--- src/rtl/edge_delay_gen_pkg.sv ---
// edge_delay_gen shared types, defaults and helpers.
// Optional pulse mode: EDGE_DELAY_GEN_PULSE_EN.
package edge_delay_gen_pkg;

  localparam int NCH_DEF = 2;
  localparam int DW_DEF  = 16;
  localparam int PW_DEF  = 8;

  typedef enum logic [1:0] {
    IDLE  = 2'd0,
    COUNT = 2'd1,
    HIGH  = 2'd2
  } state_e;

  // Zero is treated as one so a kick always yields an edge.
  function automatic logic [31:0] sat1(
    input logic [31:0] x
  );
    return (x == 32'd0) ? 32'd1 : x;
  endfunction

endpackage

--- src/rtl/edge_delay_gen_if.sv ---
// Controller-to-generator bundle for edge_delay_gen.
// pwidth exists only with EDGE_DELAY_GEN_PULSE_EN.
interface edge_delay_gen_if
  import edge_delay_gen_pkg::*;
#(
  parameter int NCH = NCH_DEF,
  parameter int DW  = DW_DEF,
  parameter int PW  = PW_DEF
) ();

  logic [NCH-1:0]    start;
  logic [NCH-1:0]    clear;
  logic [NCH*DW-1:0] delay;
`ifdef EDGE_DELAY_GEN_PULSE_EN
  logic [NCH*PW-1:0] pwidth;
`endif
  logic [NCH-1:0]    sig_o;
  logic [NCH-1:0]    busy;
  logic [NCH-1:0]    done;
  logic [NCH-1:0]    err_retrig;

  modport master (
    output start,
    output clear,
    output delay,
`ifdef EDGE_DELAY_GEN_PULSE_EN
    output pwidth,
`endif
    input  sig_o,
    input  busy,
    input  done,
    input  err_retrig
  );

  modport slave (
    input  start,
    input  clear,
    input  delay,
`ifdef EDGE_DELAY_GEN_PULSE_EN
    input  pwidth,
`endif
    output sig_o,
    output busy,
    output done,
    output err_retrig
  );

endinterface

--- src/rtl/edge_delay_ch.sv ---
// One delay channel: FSM, down-counter, output regs.
// Pulse mode (EDGE_DELAY_GEN_PULSE_EN) self-drops HIGH.
module edge_delay_ch
  import edge_delay_gen_pkg::*;
#(
  parameter int DW = DW_DEF
`ifdef EDGE_DELAY_GEN_PULSE_EN
  ,
  parameter int PW = PW_DEF
`endif
) (
  input  logic          clk,
  input  logic          rst_n,
  input  logic          start_i,
  input  logic          clear_i,
  input  logic [DW-1:0] delay_i,
`ifdef EDGE_DELAY_GEN_PULSE_EN
  input  logic [PW-1:0] pwidth_i,
`endif
  output logic          sig_o,
  output logic          busy_o,
  output logic          done_o,
  output logic          err_o
);

  state_e        state_q, state_d;
  logic [DW-1:0] cnt_q, cnt_d;
  logic          sig_q, sig_d;
  logic          busy_q, busy_d;
  logic          done_q, done_d;
  logic          err_q, err_d;
`ifdef EDGE_DELAY_GEN_PULSE_EN
  logic [PW-1:0] pcnt_q, pcnt_d;
`endif

  logic kick;
  assign kick = start_i & ~clear_i;

  // State and output registers.
  always_ff @(posedge clk or negedge rst_n) begin
    if (!rst_n) begin
      state_q <= IDLE;
      cnt_q   <= '0;
      sig_q   <= 1'b0;
      busy_q  <= 1'b0;
      done_q  <= 1'b0;
      err_q   <= 1'b0;
`ifdef EDGE_DELAY_GEN_PULSE_EN
      pcnt_q  <= '0;
`endif
    end else begin
      state_q <= state_d;
      cnt_q   <= cnt_d;
      sig_q   <= sig_d;
      busy_q  <= busy_d;
      done_q  <= done_d;
      err_q   <= err_d;
`ifdef EDGE_DELAY_GEN_PULSE_EN
      pcnt_q  <= pcnt_d;
`endif
    end
  end

  // Next-state: clear beats start everywhere.
  always_comb begin
    state_d = state_q;
    cnt_d   = cnt_q;
    sig_d   = sig_q;
    busy_d  = busy_q;
    done_d  = 1'b0;
    err_d   = 1'b0;
`ifdef EDGE_DELAY_GEN_PULSE_EN
    pcnt_d  = pcnt_q;
`endif
    unique case (state_q)
      IDLE: begin
        if (kick) begin
          state_d = COUNT;
          cnt_d   = DW'(sat1(32'(delay_i)));
          busy_d  = 1'b1;
        end
      end
      COUNT: begin
        err_d = kick;
        if (clear_i) begin
          state_d = IDLE;
          cnt_d   = '0;
          busy_d  = 1'b0;
        end else if (cnt_q == DW'(1)) begin
          state_d = HIGH;
          cnt_d   = '0;
          sig_d   = 1'b1;
          done_d  = 1'b1;
          busy_d  = 1'b0;
`ifdef EDGE_DELAY_GEN_PULSE_EN
          pcnt_d  = PW'(sat1(32'(pwidth_i)));
`endif
        end else begin
          cnt_d = cnt_q - DW'(1);
        end
      end
      HIGH: begin
        err_d = kick;
        if (clear_i) begin
          state_d = IDLE;
          sig_d   = 1'b0;
`ifdef EDGE_DELAY_GEN_PULSE_EN
          pcnt_d  = '0;
        end else if (pcnt_q == PW'(1)) begin
          state_d = IDLE;
          sig_d   = 1'b0;
          pcnt_d  = '0;
        end else begin
          pcnt_d  = pcnt_q - PW'(1);
`endif
        end
      end
      default: begin
        state_d = IDLE;
        cnt_d   = '0;
        sig_d   = 1'b0;
        busy_d  = 1'b0;
      end
    endcase
  end

  assign sig_o  = sig_q;
  assign busy_o = busy_q;
  assign done_o = done_q;
  assign err_o  = err_q;

endmodule

--- src/rtl/edge_delay_gen.sv ---
// Multi-channel kick-to-edge delay generator top.
// Optional pulse mode: EDGE_DELAY_GEN_PULSE_EN.
module edge_delay_gen
  import edge_delay_gen_pkg::*;
#(
  parameter int NCH = NCH_DEF,
  parameter int DW  = DW_DEF,
  parameter int PW  = PW_DEF
) (
  input logic             clk,
  input logic             rst_n,
  edge_delay_gen_if.slave bus
);

  // sat1 works on 32 bits, which bounds both widths.
  if (NCH < 1 || DW < 1 || DW > 32 ||
      PW < 1 || PW > 32) begin : g_bad_cfg
    $error("edge_delay_gen: bad NCH/DW/PW");
  end

  logic [NCH-1:0] sig_w;
  logic [NCH-1:0] busy_w;
  logic [NCH-1:0] done_w;
  logic [NCH-1:0] err_w;

  for (genvar i = 0; i < NCH; i++) begin : g_ch
    edge_delay_ch #(
      .DW(DW)
`ifdef EDGE_DELAY_GEN_PULSE_EN
      ,
      .PW(PW)
`endif
    ) u_ch (
      .clk      (clk),
      .rst_n    (rst_n),
      .start_i  (bus.start[i]),
      .clear_i  (bus.clear[i]),
      .delay_i  (bus.delay[i*DW +: DW]),
`ifdef EDGE_DELAY_GEN_PULSE_EN
      .pwidth_i (bus.pwidth[i*PW +: PW]),
`endif
      .sig_o    (sig_w[i]),
      .busy_o   (busy_w[i]),
      .done_o   (done_w[i]),
      .err_o    (err_w[i])
    );
  end

  assign bus.sig_o      = sig_w;
  assign bus.busy       = busy_w;
  assign bus.done       = done_w;
  assign bus.err_retrig = err_w;

endmodule

--- src/flat_wrapper.sv ---
// flat-port wrapper written by rule: the top's interface ports become plain ports
module edge_delay_gen_flat import edge_delay_gen_pkg::*;
#(
  parameter int NCH = NCH_DEF,
  parameter int DW  = DW_DEF,
  parameter int PW  = PW_DEF
)
  (clk, rst_n, bus_start, bus_clear, bus_delay, bus_sig_o, bus_busy, bus_done, bus_err_retrig);
  edge_delay_gen_if #(.NCH(NCH), .DW(DW), .PW(PW)) bus_i ();
  input logic clk;
  input logic rst_n;
  input wire logic [$bits(bus_i.start)-1:0] bus_start;
  input wire logic [$bits(bus_i.clear)-1:0] bus_clear;
  input wire logic [$bits(bus_i.delay)-1:0] bus_delay;
  output wire logic [$bits(bus_i.sig_o)-1:0] bus_sig_o;
  output wire logic [$bits(bus_i.busy)-1:0] bus_busy;
  output wire logic [$bits(bus_i.done)-1:0] bus_done;
  output wire logic [$bits(bus_i.err_retrig)-1:0] bus_err_retrig;
  assign bus_i.start = bus_start;
  assign bus_i.clear = bus_clear;
  assign bus_i.delay = bus_delay;
  assign bus_sig_o = bus_i.sig_o;
  assign bus_busy = bus_i.busy;
  assign bus_done = bus_i.done;
  assign bus_err_retrig = bus_i.err_retrig;
  edge_delay_gen #(.NCH(NCH), .DW(DW), .PW(PW)) u_core (.clk(clk), .rst_n(rst_n), .bus(bus_i));
endmodule
--- config.mk ---
export PLATFORM = ihp-sg13g2
export DESIGN_NAME = edge_delay_gen_flat
export DESIGN_NICKNAME = d
export VERILOG_FILES = /design/src/rtl/edge_delay_gen_pkg.sv /design/src/rtl/edge_delay_gen_if.sv /design/src/rtl/edge_delay_ch.sv /design/src/rtl/edge_delay_gen.sv /design/src/flat_wrapper.sv
export SDC_FILE = /design/constraint.sdc
export NUM_CORES = 1
export LEC_CHECK = 0
export BUFFER_PORTS_ARGS = -buffer_cell sg13g2_buf_2
export CORE_MARGIN = 18
export CORE_UTILIZATION = 57
export CTS_CLUSTER_DIAMETER = 30
export DETAILED_ROUTE_END_ITERATION = 8
export GPL_TIMING_DRIVEN = 0
export PLACE_DENSITY = 0.88
export REMOVE_ABC_BUFFERS = 1
export SYNTH_ARGS = -nofsm -noshare
export SYNTH_HDL_FRONTEND = slang
export SYNTH_SLANG_ARGS = --single-unit
--- constraint.sdc ---
create_clock -name clk -period 1.1 [get_ports clk]
set_input_delay 0.11 -clock clk [delete_from_list [all_inputs] [get_ports clk]]
set_output_delay 0.11 -clock clk [all_outputs]
set_load 0.01 [all_outputs]
# Yosys cells after proc, flatten, opt, wreduce, memory -nomap -nowiden

Cells that the tools add are included.

Register bits: 44
Input bits: 38

Add/sub/neg operators: 2
Muxes and demuxes: 44
Reduce and logical (&&, ||, !) cells: 14
Bitwise logic cells: 8
Equality and inequality tests: 16

Operator list:

| operator                                             | count |
|---|---|
| two-way mux 16 bit                                   | 8 |
| case mux 16 bit (3 select lines)                     | 2 |
| equality test 16 x 1 -> 1 bit, second input constant | 2 |
| zero test 16 bit                                     | 2 |
| subtractor 16 x 1 -> 16 bit, second input constant   | 2 |
| two-way mux 1 bit                                    | 20 |
| two-way mux 2 bit                                    | 8 |
| != test 2 bit, second input constant                 | 8 |
| case mux 1 bit (3 select lines)                      | 4 |
| case mux 2 bit (3 select lines)                      | 2 |
| AND reduction 3 bit                                  | 4 |
| AND reduction 4 bit                                  | 2 |
| != test 3 bit, second input constant                 | 2 |
| inverter 1 bit                                       | 6 |
| equality test 2 x 1 -> 1 bit, second input constant  | 2 |
| equality test 2 bit, second input constant           | 2 |
| zero test 2 bit                                      | 2 |
| AND reduction 2 bit                                  | 2 |
| OR reduction 2 bit                                   | 2 |
| bitwise AND 1 bit                                    | 2 |

# Longest topological paths before layout

Gate-level depths: netlist (run 1).

Word-level depth: 4
Depth in mapped cells: 6
Gate-level depth less buffers: 5

# By module

A second synthesis (run 1) with hierarchy kept.

Cell total of the unflattened synthesis: 304
Area, all modules: 4,691.2 µm²

Modules (own cells, without submodules):

| module        | area each (µm²) | cells each | instances |
|---|---|---|---|
| edge_delay_ch | 2,345.6         | 152        | 2 |

# Least setup slack after synthesis (run 1)

OpenSTA, ideal clock, no wires.

Path kind: register to register
Start: register u_core.g_ch[0].u_ch.cnt_q[0]
End: register u_core.g_ch[0].u_ch.cnt_q[12]
Arrival time: 0.885 ns
Cell stages (with the launch flop): 6
Clock period less this slack: 1.010 ns
Path slack: 0.090 ns
Buffers on the path: 0
Cell sequence: dfrbpq_1 > nor4_2 > nand3_1 > o21ai_1 > nor2b_1 > o21ai_1

Longest elaborated chain between the ends: 4

RTL lines:

| what                                                                                | line                                     | text |
|---|---|---|
| start, declared                                                                     | edge_delay_ch.sv:27                      | `logic [DW-1:0] cnt_q, cnt_d;` |
| start signal, assigned                                                              | edge_delay_ch.sv:53                      | `cnt_q <= cnt_d;` |
| subtractor 16 x 1 -> 16 bit / equality test 16 x 1 -> 1 bit (equally long branches) | edge_delay_ch.sv:99, edge_delay_ch.sv:89 |  |
| two-way mux 16 bit (*)                                                              | edge_delay_ch.sv:89                      | `end else if (cnt_q == DW'(1)) begin` |
| two-way mux 16 bit (*)                                                              | edge_delay_ch.sv:85                      | `if (clear_i) begin` |
| case mux 16 bit (3 select lines) (*)                                                | edge_delay_ch.sv:75                      | `unique case (state_q)` |

Mark *: on every way between the ends. The rest lies on a longest branch, timed or not.
A chain may end at the register's enable or synchronous reset.

# Final worst setup path (run 1)

Start: register u_core.g_ch[0].u_ch.cnt_q[6]
End: register u_core.g_ch[0].u_ch.sig_q

Longest elaborated chain between the ends: 3

RTL lines:

| what                                 | line                | text |
|---|---|---|
| equality test 16 x 1 -> 1 bit        | edge_delay_ch.sv:89 |  |
| != test 2 bit (no source line)       | --                  |  |
| AND reduction 4 bit (no source line) | --                  |  |
| end signal, assigned                 | edge_delay_ch.sv:54 | `sig_q <= sig_d;` |
| end, declared                        | edge_delay_ch.sv:28 | `logic sig_q, sig_d;` |

Every way passes these cells.

==> impl_metrics.toml, run 1 <==
[floorplanning]
n_tap_cell = 0
fp.dieH_um = 127
start_util_pct = 59.7
die_w_um = 127
boundaryPins = 46
rows = 23
die-area_um2 = 16000
core_um2 = 7850

[clock_network]
postCtsHoldBufs = 0
cts_buffers = 9
tritoncts = "built"
htree_levels = 3
clock-root-buffer = "buf_4"
cts_buffer_depth = 2
clk_pin_slew_ps = 40
clkLatencyLatePin_ps = 230
cts_sinks = 44

[detailed_routing]
num_vias = 2631
routedWlPerCell_um = 26.0
drtAntennaViolNets = 0
drtIter0Drc = 289
drc = 0
drt-total-wl_um = 10400
detail_route.vias_per_cell = 6.56
drt_first_pass_iters = 4

[timing]
relSlewSlack_pct = 88.2
fin_crit_sh_pct = 103
whs_ps = 59.1
fmaxAchievable_ghz = 0.887
period_minus_slack_ps = 1130
finalHoldViolCount = 0
finalMaxSlewViolations = 0
setup_viol = 2
fin_skew_ps = 5.31
tightest_slew_ps = 296
drv_fanout = 0
fin_ws_ps = -27.6
rsz0062_at_grt = "true"

[final_layout]
final_nets = 437
antenna_cells = 0
drive_above_1_share_pct = 29.2
fin_area_um2 = 5710
fin_cells = 401
areaGrowthSynthToFinish_pct = 21.9
final_util_pct = 72.8

[critical_path]
crit_arrival_ps = 1210
critPathKind = "reg -> reg"
setup.worst_path.end_class = "register"
cp_max_fo = 2
startpoint_type = "register"
required_ps = 1180

[power_and_ir_drop]
intPower_mw = 3.14
pwr-share-seq_pct = 64.6
clkPwrFrac_pct = 16.2
powerDensity_nw_per_um2 = 715
peakVddDrop_v = 0.0101
leakagePower_nw = 173
p_sw_mw = 0.948
combinationalPowerShare_pct = 19.2
switching_share_pct = 23.2

[flow_run]
maxCapViolCount = 0

[outcome]
status = "finished with violations"
violations = "setup timing"

[synthesis]
synth.area.top_cells = "dfrbpq_1, o21ai_1, a22oi_1"
synth_cells = 311
seq_area_frac_synth_pct = 46.0
yosysUniqueCellTypes = 29
ys_seq_elements = 44
yosys.cell_count.top_type = "o21ai_1"
yosysWarnings = 1
synthTopCellsByCount = "o21ai_1, dfrbpq_1, nor2_1, a22oi_1, nand2_1"
syn_area_per_cell_um2 = 15.1
synthesis.area_um2 = 4680
synth_ff_type = "dfrbpq_1"
yosysTopAreaCellShare_pct = 46.0
yosysTopAreaCell = "dfrbpq_1"

[grt]
antenna_found_initial = 0
grt_pass1_vias = 2473
grt_pass1_wl_um = 15500
grt_overflow = 0
grt_max_degree = 9
grt_use_total_pct = 8.73

[placement]
place.gp.congestion = 0.476
hpwl_um = 7470
post-place-cells = 360
placed_cell_area_um2 = 5110
portBuffers = 45

[hold_path]
hold_path_class = "in -> reg"
-- through the flow --
| step | total power [mW] | setup slack (ps) | setup TNS [ps] |
|---|---|---|---|
| 2_1_floorplan | 3.02 | -253 | -2940 |
| 3_3_place_gp | 3.21 | -573 | -9100 |
| 3_5_place_dp | 3.28 | -199 | -2680 |
| 4_1_cts | 3.98 | 0.263 | 0 |
| 5_1_grt | 4.26 | -73.3 | -493 |
| 6_report | 4.08 | -27.6 | -32.9 |
-- timing repair --
item,CTS,global route
setup endpoints to repair,30,33
pin swaps,10,17
gates resized for setup,17,43
setup buffers,12,17
-- flip-flops by register name, indices dropped and copies added, names as in the netlist --
signal                    cells
u_core.g_ch.u_ch.state_q      4
u_core.g_ch.u_ch.err_o        2
u_core.g_ch.u_ch.sig_o        2
u_core.g_ch.u_ch.done_o       2
u_core.g_ch.u_ch.cnt_q       32
u_core.g_ch.u_ch.busy_o       2
-- cell usage in the layout, fill, tap and decap left out, drive strengths merged, types with 2 or more instances in the layout --
cell and n:
buf 106, dfrbpq 44, o21ai 54, nor2 35
mux2 6, a21oi 19, and3 2, nor2b 3
or2 3, and2 8, nand2 23, nand2b 4
nor4 15, nor3 16, and4 2, xor2 3
xnor2 8, inv 16, a22oi 23, nand3 8
-- metal layers --
layer	share of wire [%]	vias to the layer above	GRT usage [%]	wire, µm
Metal1	-	1328	-	-
Metal2	54	1177	24.3	5640
Metal3	40	126	12.0	4150
Metal4	6.0	0	0.209	623
Metal5	0	-	0	0
-- power by group through the flow --
stage / clock network, mW / logic (mW) / registers [mW]
final: 0.662 / 0.783 / 2.64
after global routing: 0.750 / 0.855 / 2.66
after CTS: 0.684 / 0.680 / 2.61
after detailed placement: 0 / 0.644 / 2.63
after global placement: 0 / 0.583 / 2.63
after floorplan: 0 / 0.412 / 2.60
-- worst max-delay path, stage by stage, from the launching register on --
cell and delay, ps:
dfrbpq_2 200, nor4_2 170, nand4_1 200, nor3_2 140, nand3_1 140, o21ai_1 140
-- kinds of logic after synthesis --
group,Yosys count,share of synthesized area [%]
buffers and inverters,32,4.61
AOI/OAI and AO/OA,97,19.8
and+or+nand+nor,121,23.8
DFF,44,46.0
xor gates and xnor gates,11,3.41
muxes,6,2.36
-- worst paths after layout --
kind | startpoint | endpoint | slack (ps) | cells past startpoint
setup / recovery | u_core.g_ch[0].u_ch.cnt_q[6]$_DFFE_PN0P_ | u_core.g_ch[0].u_ch.sig_o$_DFFE_PN0P_ | -30 | 5
hold / removal | bus_clear[0] | u_core.g_ch[0].u_ch.err_o$_DFF_PN0_ | 60 | 2
setup reg to reg | u_core.g_ch[0].u_ch.cnt_q[6]$_DFFE_PN0P_ | u_core.g_ch[0].u_ch.sig_o$_DFFE_PN0P_ | -30 | 5
hold reg to reg | u_core.g_ch[1].u_ch.sig_o$_DFFE_PN0P_ | u_core.g_ch[1].u_ch.sig_o$_DFFE_PN0P_ | 300 | 2
max in group asynchronous | rst_n | u_core.g_ch[1].u_ch.cnt_q[12]$_DFFE_PN0P_ | 510 | 3
min in group asynchronous | rst_n | u_core.g_ch[0].u_ch.state_q[0]$_DFFE_PN0P_ | 210 | 2
-- final cells by class --
cell class | count | area (µm²)
multi-input cells | 235 | 2420
flip-flops and latches | 44 | 2180
fillers | 341 | 2140
repair buffers | 97 | 894
clock buffers | 9 | 131
inverters | 12 | 65.3
clock inverters | 4 | 21.8
No activity file was read; power rests on OpenSTA's default activity.
==> run 2: changes to the inputs <==
==> constraint.sdc (replaced) <==
create_clock -name clk -period 1.2 [get_ports clk]
set_input_delay 0.12 -clock clk [delete_from_list [all_inputs] [get_ports clk]]
set_output_delay 0.12 -clock clk [all_outputs]
set_load 0.01 [all_outputs]
==> run 2 against run 1 <==
The run now ends clean; final area fell by 4.7%; count of clock-buffer cells in the layout unchanged; total power fell by 10%; register-to-register slack improved by 30 ps; core utilization shrank 3.4 points; highest routed layer is now Metal5.
==> impl_metrics.toml, run 2 (synthesis results as in run 1) <==
[final_layout]
areaGrowthSynthToFinish_pct = 16.2
drive_above_1_share_pct = 23.8
antenna_cells = 0
largest_reg_flops = 32
final_common_cell = "buf_2"
largest_register = "u_core.g_ch.u_ch.cnt_q"
final_nets = 418
final_cell_mix = "buf_2, o21ai_1, dfrbpq_1, nor2_1, a22oi_1"
reg.largest.list = "u_core.g_ch.u_ch.cnt_q x32, u_core.g_ch.u_ch.state_q x4"

[timing]
drv_fanout = 0
finalMaxSlewViolations = 0
setup-tns-final_ps = 0
period_minus_slack_ps = 1200
fin_skew_ps = 5.10
fmaxAchievable_ghz = 0.836
fin_ws_ps = 4.07
finalHoldViolCount = 0
fin_crit_sh_pct = 99.7
relSlewSlack_pct = 87.3
whs_ps = 67.3
tightest_slew_ps = 318
setup_viol = 0

[critical_path]
cp_max_fo = 3
r2r_start = "u_core.g_ch[0].u_ch.cnt_q[4]$_DFFE_PN0P_"
setup.worst_path.end_class = "register"
crit_arrival_ps = 1280
startpoint_type = "register"
reg2reg_to = "u_core.g_ch[0].u_ch.sig_o$_DFFE_PN0P_"
critPathKind = "reg -> reg"
ff2ff_path_depth = 5
required_ps = 1280
reg2reg_slack_ps = 4

[clock_network]
tritoncts = "built"
cts_buffers = 9
postCtsHoldBufs = 0
clock-root-buffer = "buf_4"
clkLatencyLatePin_ps = 230
clk_pin_slew_ps = 40
htree_levels = 3
cts_buffer_depth = 2
cts_sinks = 44

[floorplanning]
core_um2 = 7850
die_w_um = 127
die-area_um2 = 16000
boundaryPins = 46
fp.dieH_um = 127
rows = 23
start_util_pct = 59.7
n_tap_cell = 0

[power_and_ir_drop]
finalPower_mw = 3.66
peakVddDrop_v = 0.00440
powerDensity_nw_per_um2 = 673
leakagePower_nw = 184

[grt]
busiest_layer = "Metal2"
use_metal2_pct = 23.8
grt_use_total_pct = 8.57
grt_pass1_vias = 2428
antenna_found_initial = 0
grt_pass1_wl_um = 15200
use_metal4_pct = 0.0897
grt_overflow = 0
metal3_usage_pct = 11.9
grt_max_degree = 9

[placement]
hpwl_um = 7470
portBuffers = 45
place.gp.congestion = 0.476
place_ws_ps = -99.2

[detailed_routing]
routedWlPerCell_um = 25.7
drtAntennaViolNets = 0
detail_route.vias_per_cell = 6.66
drt-total-wl_um = 9840
num_vias = 2543
drt_first_pass_iters = 4
drc = 0
drtIter0Drc = 230

[flow_run]
maxCapViolCount = 0

[hold_path]
hold_path_class = "in -> reg"
hold_end = "u_core.g_ch[0].u_ch.err_o$_DFF_PN0_"
holdPathStages = 2
hp-start = "bus_clear[0]"

[outcome]
status = "finished, final reports clean"
==> run 2: cell count changes in the layout (fill, tap and decap cells not counted), moves of 4 or more <==
cell / delta
nor2_2: -4
buf_1: -14
nor2_1: +4
dfrbpq_2: -8
dfrbpq_1: +8
==> run 2: what timing repair did <==
action	in CTS	in global routing
setup buffers	4	6
pin swaps	4	10
gates resized for setup	7	21
hold endpoints to repair	0	0
setup endpoints to repair	15	28
gates cloned	0	0
==> run 2: per-stage QoR <==
step | std cells | utilization [%] | instance area [µm²]
global placement | 336 | 63.0 | 4940
floorplan | 291 | - | 4530
CTS | 377 | 67.9 | 5330
global route | 382 | 69.3 | 5440
detailed placement | 360 | 65.2 | 5110
finish | 382 | 69.3 | 5440
==> run 2: layout make-up <==
| class | count | area (µm²) |
|---|---|---|
| multi-input cells | 235 | 2360 |
| fillers | 359 | 2410 |
| clock buffers | 9 | 131 |
| flip-flops and latches | 44 | 2160 |
| repair buffers | 78 | 702 |
| inverters | 12 | 65.3 |
| clock inverters | 4 | 21.8 |
==> run 2: worst max-delay path by stage <==
stage	cells after the start	to	start
6_report	5	u_core.g_ch[0].u_ch.sig_o$_DFFE_PN0P_	u_core.g_ch[0].u_ch.cnt_q[4]$_DFFE_PN0P_
5_1_grt	5	u_core.g_ch[0].u_ch.sig_o$_DFFE_PN0P_	u_core.g_ch[0].u_ch.cnt_q[6]$_DFFE_PN0P_
4_1_cts	5	u_core.g_ch[0].u_ch.cnt_q[9]$_DFFE_PN0P_	u_core.g_ch[0].u_ch.state_q[0]$_DFFE_PN0P_
3_5_place_dp	7	u_core.g_ch[1].u_ch.cnt_q[12]$_DFFE_PN0P_	u_core.g_ch[1].u_ch.state_q[1]$_DFFE_PN0P_
3_3_place_gp	5	u_core.g_ch[1].u_ch.cnt_q[12]$_DFFE_PN0P_	u_core.g_ch[1].u_ch.state_q[1]$_DFFE_PN0P_
2_1_floorplan	5	u_core.g_ch[1].u_ch.cnt_q[12]$_DFFE_PN0P_	u_core.g_ch[1].u_ch.state_q[1]$_DFFE_PN0P_
==> run 2: worst max-delay path: stages, from the launching register on <==
cell and delay (ps):
dfrbpq_2 200, nor4_2 220, nand4_1 210, nor3_2 140, nand3_1 130, o21ai_1 150
==> run 2: per-layer routing <==
| layer | part of all wire, % | wire (µm) |
|---|---|---|
| Metal5 | 0.21 | 21 |
| Metal4 | 5.6 | 546 |
| Metal3 | 40 | 3960 |
| Metal2 | 54 | 5310 |
==> run 2: where the power goes <==
part / internal, mW / switching (mW)
Clock: 0.285 / 0.322
Sequential: 2.25 / 0.159
Combinational: 0.285 / 0.357
Total: 2.82 / 0.838
==> run 3: changes to the inputs <==
--- a/config.mk
+++ b/config.mk
@@ -6,13 +6,13 @@
 export NUM_CORES = 1
 export LEC_CHECK = 0
 export BUFFER_PORTS_ARGS = -buffer_cell sg13g2_buf_2
-export CORE_MARGIN = 18
 export CORE_UTILIZATION = 57
 export CTS_CLUSTER_DIAMETER = 30
 export DETAILED_ROUTE_END_ITERATION = 8
 export GPL_TIMING_DRIVEN = 0
-export PLACE_DENSITY = 0.88
+export PLACE_DENSITY_LB_ADDON = 0.12
 export REMOVE_ABC_BUFFERS = 1
 export SYNTH_ARGS = -nofsm -noshare
 export SYNTH_HDL_FRONTEND = slang
+export SYNTH_HIERARCHICAL = 1
 export SYNTH_SLANG_ARGS = --single-unit
==> run 3 against run 2 <==
Cell count is 7.9% higher; critical path depth stayed put; register-to-register slack better by 30 ps; final area is 6.8% higher; first-iteration DRC count is 26% lower; worst hold slack worse by 25 ps; highest routed layer unchanged; maximum frequency is 2.9% higher; synthesized area is 0.19% higher.
==> impl_metrics.toml, run 3 <==
[grt]
grt_use_total_pct = 9.01
antenna_found_initial = 0
grt_pass1_wl_um = 15800
grt_pass1_vias = 2478
grt_overflow = 0
grt_max_degree = 9

[detailed_routing]
drt_first_pass_iters = 4
detail_route.vias_per_cell = 6.39
drt-total-wl_um = 10300
drtIter0Drc = 170
drc = 0
drtAntennaViolNets = 0
routedWlPerCell_um = 25.1
num_vias = 2632

[clock_network]
clock-root-buffer = "buf_4"
cts_sinks = 44
cts_buffers = 9
clkLatencyLatePin_ps = 230
cts_buffer_depth = 2
htree_levels = 3
clk_pin_slew_ps = 50
tritoncts = "built"

[critical_path]
crit_arrival_ps = 1270
startpoint_type = "register"
crit_slowest_cell = "and4_1"
critPathKind = "reg -> reg"
critPathBufInv = 0
setup.worst_path.end_class = "register"
cp_top_family = "simple AND/OR/NAND/NOR gates"
worstPathCellList = "nor4_2, and4_1, nand3_1, mux2_1, nor2_1"
reg2reg_slack_ps = 40
required_ps = 1300
critPathMaxStageDelay_ps = 240
cp_max_fo = 5

[final_layout]
fillers = 356
reg.largest.list = "u_core/g_ch.u_ch/cnt_q x32, u_core/g_ch.u_ch/state_q x4"
final_cell_mix = "buf_2, o21ai_1, buf_1, dfrbpq_1"
fin_area_um2 = 5810
final_nets = 448
largest_reg_flops = 32
final_util_pct = 74.0
seqCellArea_um2 = 2180
largest_register = "u_core/g_ch.u_ch/cnt_q"
drive_above_1_share_pct = 24.8
antenna_cells = 0
areaGrowthSynthToFinish_pct = 23.8
multi_input_area_um2 = 2400

[timing]
fin_ws_ps = 38.1
fin_crit_sh_pct = 96.8
whs_ps = 42.0
finalMaxSlewViolations = 0
drv_fanout = 0
finalHoldViolCount = 0
fmaxAchievable_ghz = 0.861
tightest_slew_ps = 279
relSlewSlack_pct = 88.9
fin_skew_ps = 4.81
period_minus_slack_ps = 1160
rsz0062_at_grt = "true"
setup_viol = 0

[synthesis]
synth.area.top_cells = "dfrbpq_1, o21ai_1, a22oi_1"
synth_cells = 304
synth_ff_type = "dfrbpq_1"
yosysTopAreaCellShare_pct = 45.9
yosysTopAreaCell = "dfrbpq_1"
yosys.cell_count.top_type = "o21ai_1"
seq_area_frac_synth_pct = 45.9
yosysWarnings = 6
ys_seq_elements = 44
synthTopCellsByCount = "o21ai_1, dfrbpq_1, nor2_1, a22oi_1"
yosysUniqueCellTypes = 26
synthesis.area_um2 = 4690
syn_area_per_cell_um2 = 15.4

[placement]
placed_cell_area_um2 = 5220
place.gp.congestion = 0.492
place_ws_ps = -295
hpwl_um = 7460
portBuffers = 45

[outcome]
status = "finished, final reports clean"

[floorplanning]
die_w_um = 126
fp.dieH_um = 126
rows = 23
n_tap_cell = 0
core_um2 = 7850
die-area_um2 = 15800
start_util_pct = 59.8
boundaryPins = 46

[power_and_ir_drop]
peakVddDrop_v = 0.00823
powerDensity_nw_per_um2 = 674
leakagePower_nw = 164

[hold_path]
hold_path_class = "in -> reg"

[flow_run]
maxCapViolCount = 0
-- run 3: cell types whose count changed after synthesis, sizes merged, moves of 3 or more --
cell / change
mux2: -4
nand2: -11
nor2: -7
nor2b: +5
a21o: +6
xor2: +3
and2: +6
xnor2: +8
nand3: +8
buf: -6
nor3: -10
a21oi: -7
-- run 3: routing by layer --
layer | share of wire, % | global-route usage [%] | routed length (µm) | vias to the layer above
Metal2 | 53 | 24.0 | 5450 | 1191
Metal4 | 6.4 | 0.211 | 661 | 3
Metal5 | 0.26 | 0 | 27 | -
Metal3 | 41 | 13.2 | 4200 | 104
Metal1 | - | - | - | 1334
-- run 3: worst paths after layout --
path	startpoint	to	cells past startpoint
worst max-delay path	u_core/g_ch[0].u_ch/cnt_q[8]$_DFFE_PN0P_	u_core/g_ch[0].u_ch/state_q[1]$_DFFE_PN0P_	5
worst min-delay path	bus_clear[0]	u_core/g_ch[0].u_ch/err_o$_DFF_PN0_	2
worst max register to register	u_core/g_ch[0].u_ch/cnt_q[8]$_DFFE_PN0P_	u_core/g_ch[0].u_ch/state_q[1]$_DFFE_PN0P_	5
worst min register to register	u_core/g_ch[1].u_ch/sig_o$_DFFE_PN0P_	u_core/g_ch[1].u_ch/sig_o$_DFFE_PN0P_	2
max in group asynchronous	rst_n	u_core/g_ch[0].u_ch/cnt_q[0]$_DFFE_PN0P_	3
min in group asynchronous	rst_n	u_core/g_ch[0].u_ch/cnt_q[9]$_DFFE_PN0P_	2
-- run 3: kinds of logic (layout without fill, tap and decap cells) --
kind of cell,count (synthesis),count (layout),synth area share (%)
flops,44,44,45.9
xor+xnor,22,22,6.81
mux,2,2,0.774
buf+inv,28,136,3.79
compound gates,94,94,19.5
simple gates,114,114,23.2
-- run 3: layout make-up --
type                    instances  share of cell area (%)
clock inverters                 4                   0.375
repair buffers                109                    17.2
inverters                      14                    1.34
clock buffers                   9                    2.25
multi-input cells             232                    41.4
flip-flops and latches         44                    37.5
-- run 3: repair_timing --
item,in CTS,in global routing
setup buffers,8,25
pin swaps,6,12
hold buffers,0,1
endpoints found under the hold margin,0,1
setup endpoints to repair,30,31
resized for setup,22,30
-- run 3: worst register-to-register path: stages, from the launching register on --
cell and delay, ps:
dfrbpq_1 230, nor4_2 200, and4_1 240, nand3_1 140
mux2_1 150, nor2_1 70
-- run 3: power by group --
part	switching (mW)	internal, mW	total, mW
registers	0.150	2.28	2.43
logic	0.452	0.417	0.869
clock network	0.327	0.286	0.613
-- run 3: metrics by stage --
step | instances | total power [mW] | setup TNS (ps)
detailed placement | 366 | 3.13 | -4730
finish | 412 | 3.91 | 0
global placement | 335 | 3.07 | -3710
floorplan | 290 | 2.86 | 0
global route | 412 | 4.10 | -115
CTS | 386 | 3.79 | 0
